<file path="src/rtl/serial_pkg.sv">
// Shared types and elaboration helpers for the parallel-to-serial stream converter.
package serial_pkg;

    typedef enum logic {S_IDLE, S_SHIFT} serial_state_t;

    function automatic int f_beats(input int width, input int lanes);
        return width / lanes;
    endfunction

    function automatic int f_cntw(input int beats);
        return (beats <= 1) ? 1 : $clog2(beats);
    endfunction

endpackage

</file>
<file path="src/rtl/serial_stream_cnt.sv">
// Wrapping beat counter: counts 0..p_scale, clear has priority over increment.
module serial_stream_cnt #(
    parameter int p_scale = 7,
    parameter int p_cw    = 3
) (
    input  logic            clk,
    input  logic            rst,
    input  logic            clr,
    input  logic            inc,
    output logic [p_cw-1:0] cnt,
    output logic            wrap
);

    assign wrap = (cnt == p_cw'(p_scale));

    // Count register; wraps back to zero after the terminal value.
    always_ff @(posedge clk) begin
        if (rst) begin
            cnt <= '0;
        end else if (clr) begin
            cnt <= '0;
        end else if (inc) begin
            cnt <= wrap ? '0 : cnt + p_cw'(1);
        end
    end

endmodule

</file>
<file path="src/rtl/serial_stream.sv">
// Parallel-to-serial converter with one-word holding buffer and step-paced beats.
module serial_stream
    import serial_pkg::*;
#(
    parameter int p_width     = 8,
    parameter int p_lanes     = 1,
    parameter bit p_msb_first = 1'b0
) (
    input  logic               i_clk,
    input  logic               i_rst,
    input  logic [p_width-1:0] i_dat,
    input  logic               i_vld,
    output logic               o_rdy,
    input  logic               i_stp,
    output logic [p_lanes-1:0] o_val,
    output logic               o_act,
    output logic               o_first,
    output logic               o_last,
    output logic               o_done
);

    localparam int p_beats = f_beats(p_width, p_lanes);
    localparam int p_cw    = f_cntw(p_beats);

    if ((p_width % p_lanes) != 0) begin : g_chk
        $error("serial_stream: p_width must be a multiple of p_lanes");
    end

    serial_state_t      state;
    logic [p_width-1:0] hold;
    logic [p_width-1:0] sh;
    logic [p_width-1:0] sh_next;
    logic [p_lanes-1:0] lane;
    logic               hold_full;
    logic               done;
    logic [p_cw-1:0]    cnt;
    logic               wrap;
    logic               act;
    logic               accept;
    logic               w_load;

    assign act     = (state == S_SHIFT);
    assign o_act   = act;
    assign o_first = act & (cnt == '0);
    assign o_last  = act & wrap;
    assign o_done  = done;

    // A word moves into the shifter when idle or on the final step of the current word.
    assign w_load = hold_full & (~act | (i_stp & o_last));
    assign o_rdy  = ~i_rst & (~hold_full | w_load);
    assign accept = i_vld & o_rdy;

    if (p_msb_first) begin : g_msb
        assign lane    = sh[p_width-1 -: p_lanes];
        assign sh_next = sh << p_lanes;
    end else begin : g_lsb
        assign lane    = sh[p_lanes-1:0];
        assign sh_next = sh >> p_lanes;
    end

    assign o_val = act ? lane : '0;

    serial_stream_cnt #(
        .p_scale (p_beats - 1),
        .p_cw    (p_cw)
    ) u_cnt (
        .clk  (i_clk),
        .rst  (i_rst),
        .clr  (w_load),
        .inc  (i_stp & act),
        .cnt  (cnt),
        .wrap (wrap)
    );

    // Handshake buffer, shifter and IDLE/SHIFT state machine.
    always_ff @(posedge i_clk) begin
        if (i_rst) begin
            state     <= S_IDLE;
            hold      <= '0;
            hold_full <= 1'b0;
            sh        <= '0;
            done      <= 1'b0;
        end else begin
            done      <= 1'b0;
            hold_full <= accept | (hold_full & ~w_load);
            if (accept) begin
                hold <= i_dat;
            end
            case (state)
                S_IDLE: begin
                    if (w_load) begin
                        sh    <= hold;
                        state <= S_SHIFT;
                    end
                end
                S_SHIFT: begin
                    if (i_stp) begin
                        if (o_last) begin
                            if (hold_full) begin
                                sh <= hold;
                            end else begin
                                state <= S_IDLE;
                                done  <= 1'b1;
                            end
                        end else begin
                            sh <= sh_next;
                        end
                    end
                end
                default: state <= S_IDLE;
            endcase
        end
    end

endmodule

</file>
<file path="config.mk">
export PLATFORM = asap7
export DESIGN_NAME = serial_stream
export DESIGN_NICKNAME = d
export VERILOG_FILES = /design/src/rtl/serial_pkg.sv /design/src/rtl/serial_stream_cnt.sv /design/src/rtl/serial_stream.sv
export SDC_FILE = /design/constraint.sdc
export NUM_CORES = 1
export LEC_CHECK = 0
export CAP_MARGIN = 5
export CORE_AREA = 1 1 6.4 6.6
export CORNER = BC
export CTS_CLUSTER_SIZE = 25
export DETAILED_ROUTE_END_ITERATION = 6
export DIE_AREA = 0 0 7.4 7.6
export DONT_BUFFER_PORTS = 1
export PLACE_DENSITY = 0.73
export RECOVER_POWER = 100
export SLEW_MARGIN = 30
export SYNTH_ARGS = -nofsm -noshare
export SYNTH_HDL_FRONTEND = slang
export SYNTH_SLANG_ARGS = --single-unit
</file>
<file path="constraint.sdc">
# times in ps, capacitances in fF
create_clock -name i_clk -period 197 [get_ports i_clk]
set_input_delay 9.85 -clock i_clk [delete_from_list [all_inputs] [get_ports i_clk]]
set_output_delay 9.85 -clock i_clk [all_outputs]
set_load 0.5 [all_outputs]
</file>
==> results.json <==
{
  "outcome": "finished clean",
  "cts_sinks": 22,
  "yosysTopAreaCellShare_pct": 42.1,
  "clockBufferDepth": 2,
  "max_freq_mhz": 5360,
  "fp.dieW_um": 7.40,
  "via_count": 1061,
  "ys_ff_latch": 22,
  "final_cell_mix": "BUFx2, DFFHQNx1, AO21x1, INVx1, NOR2x1",
  "cts_resized": 0,
  "die_y_um": 7.60,
  "relSlewSlack_pct": 81.8,
  "crit_arrival_ps": 215,
  "cap_violations": 0,
  "worstSetupPathType": "flop to flop",
  "m2_usage_pct": 13.3,
  "wl_per_cell_um": 1.37,
  "slew_violations": 0,
  "area_growth_pct": 16.6,
  "p_per_area_mw_per_mm2": 19000,
  "path_delay_family": "compound AO/OA/AOI/OAI gates",
  "use_m3_pct": 11.3,
  "seq_area_frac_synth_pct": 42.1,
  "synthDistinctLibCells": 24,
  "setup_viol": 0,
  "htree_num_levels": 1,
  "io_pins": 18,
  "insertion_delay_ps": 35,
  "gr-total-overflow": 0,
  "synth.top_cells.by_area": "DFFHQNx1, AO21x1, NOR2x1",
  "path_buf_inv": 1,
  "hold_buffers": 23,
  "cts_tree": "done",
  "rsz0062_at_grt": "no",
  "cts_setup_buffers": 0,
  "crit_required_ps": 226,
  "viasPerCell": 5.93,
  "hold_viol": 0,
  "grt_pass1_vias": 1017,
  "p_leak_nw": 9.70,
  "cts_root_buf": "BUFx2",
  "fin_worst_skew_ps": 2.67,
  "gr-max-usage-layer": "M2",
  "hpwl_um": 177,
  "cp_max_fo": 11,
  "layout_min_cycle_time_ps": 186,
  "hp-class": "input pin to flop",
  "yosysWarnings": 1,
  "postRouteAntennaNets": 0,
  "syn_avg_cell_area_um2": 0.130,
  "worstPathCellList": "NOR3x1, AO21x2, NAND2x1, OA211x2, BUFx2",
  "cp_slowest_stage_delay_ps": 57,
  "syn_inst": 117,
  "use_m4_pct": 2.33,
  "grt_pass1_wl_um": 437,
  "rows": 20,
  "numPortBuffers": 0,
  "path_clk_slew_ps": 29,
  "die_area_um2": 56.2,
  "first_pass_iters": 2,
  "grt_max_degree": 14,
  "final_nets": 152,
  "initial_core_util_pct": 52.8,
  "max_slew.worst_pin.slew_ps": 58.2,
  "drive_gt1_share_pct": 35.3,
  "cts_made_buffers": 3,
  "diodes": 0,
  "routed_wl_um": 246,
  "drt_iter0_drc": 5,
  "yosysTopAreaCell": "DFFHQNx1",
  "gp_congestion": 0.493,
  "fin_crit_sh_pct": 94.6,
  "track_usage_pct": 5.89,
  "startpoint_type": "flop",
  "layout.cells.most_common": "BUFx2",
  "dp_cells": 152,
  "critPathCaptureType": "flop",
  "tns_ps": 0,
  "drc_errors": 0,
  "syn-num-nets": 129,
  "instances_no_fill": 179,
  "crit_slowest_cell": "DFFHQNx1",
  "ir_drop_v": 0.00744,
  "core_area_um2": 28.9,
  "synth_area_um2": 15.2
}
## routing by layer
metal	wire [um]	share of wire, %	up-vias
M1	-	-	447
M4	19	7.7	12
M2	96	39	558
M7	0	0	-
M5	8	3.3	0
M3	121	49	44
M6	0	0	0
## synthesized netlist by cell type
cell and count:
AND4x1 2, BUFx3 2, AO21x2 1, AND2x4 1, AOI21x1 1, AO21x1 15
OR3x1 2, OA21x2 3, OR2x2 1, OR4x1 1, INVx1 14, AO211x2 1
DFFHQNx1 22, XOR2x2 1, OAI21x1 1, NOR3x1 1, BUFx2 2, AO32x1 8
OA211x2 8, AND3x1 2, BUFx6f 3, NOR2x1 12, AND2x2 4, NAND2x1 9
## worst min-delay path: cells and delay by family
kind	cells	cell delay [ps]
compound gates	2	34
simple gates	1	5
## power by group
part	internal (mW)	switching, mW
clock network	0.0330	0.0534
logic	0.0341	0.0285
registers	0.181	0.00694
## path summary, 6_finish.rpt
kind / from / to / slack, ps / depth (start not counted)
max: u_cnt.cnt[0] / hold[6] / 11 / 5
min: i_stp / sh[7] / 0.3 / 3
max reg2reg: u_cnt.cnt[0] / hold[6] / 11 / 5
min reg2reg: hold[7] / sh[7] / 47 / 2
## cells by family after synthesis
group,count (synthesis),share of synthesized area (%)
XOR/XNOR,1,1.05
AO/OA/AOI/OAI,38,26.6
AND/OR/NAND/NOR,35,21.2
buffers and inverters,21,9.00
flip-flops,22,42.1
## state kept, by name (all words and copies together) (netlist names)
signal	count
u_cnt.cnt	3
hold_full	1
o_done	1
hold	8
sh	8
o_act	1
## metrics by stage
step                      setup slack, ps  util (%)  power [mW]  hold slack (ps)  cell area [um^2]
after floorplan                      40.6         -       0.245             9.98              15.2
after global placement               27.7      54.8       0.243             5.69              15.8
final                                10.6      61.5       0.337            0.296              17.8
after CTS                            13.4      61.8       0.336             1.04              17.8
after global routing                 4.40      61.5       0.343             1.45              17.8
after detailed placement             24.1      54.8       0.244             5.87              15.8
## final cells by class
cell class	instances	area, um^2
Inverter	14	0.612
Tap cell	40	1.17
Fill cell	153	11.1
Clock buffer	4	0.335
Sequential cell	22	6.42
Timing Repair Buffer	25	1.84
Multi-Input combinational cell	74	7.39
(Power assumes the default switching activity.)
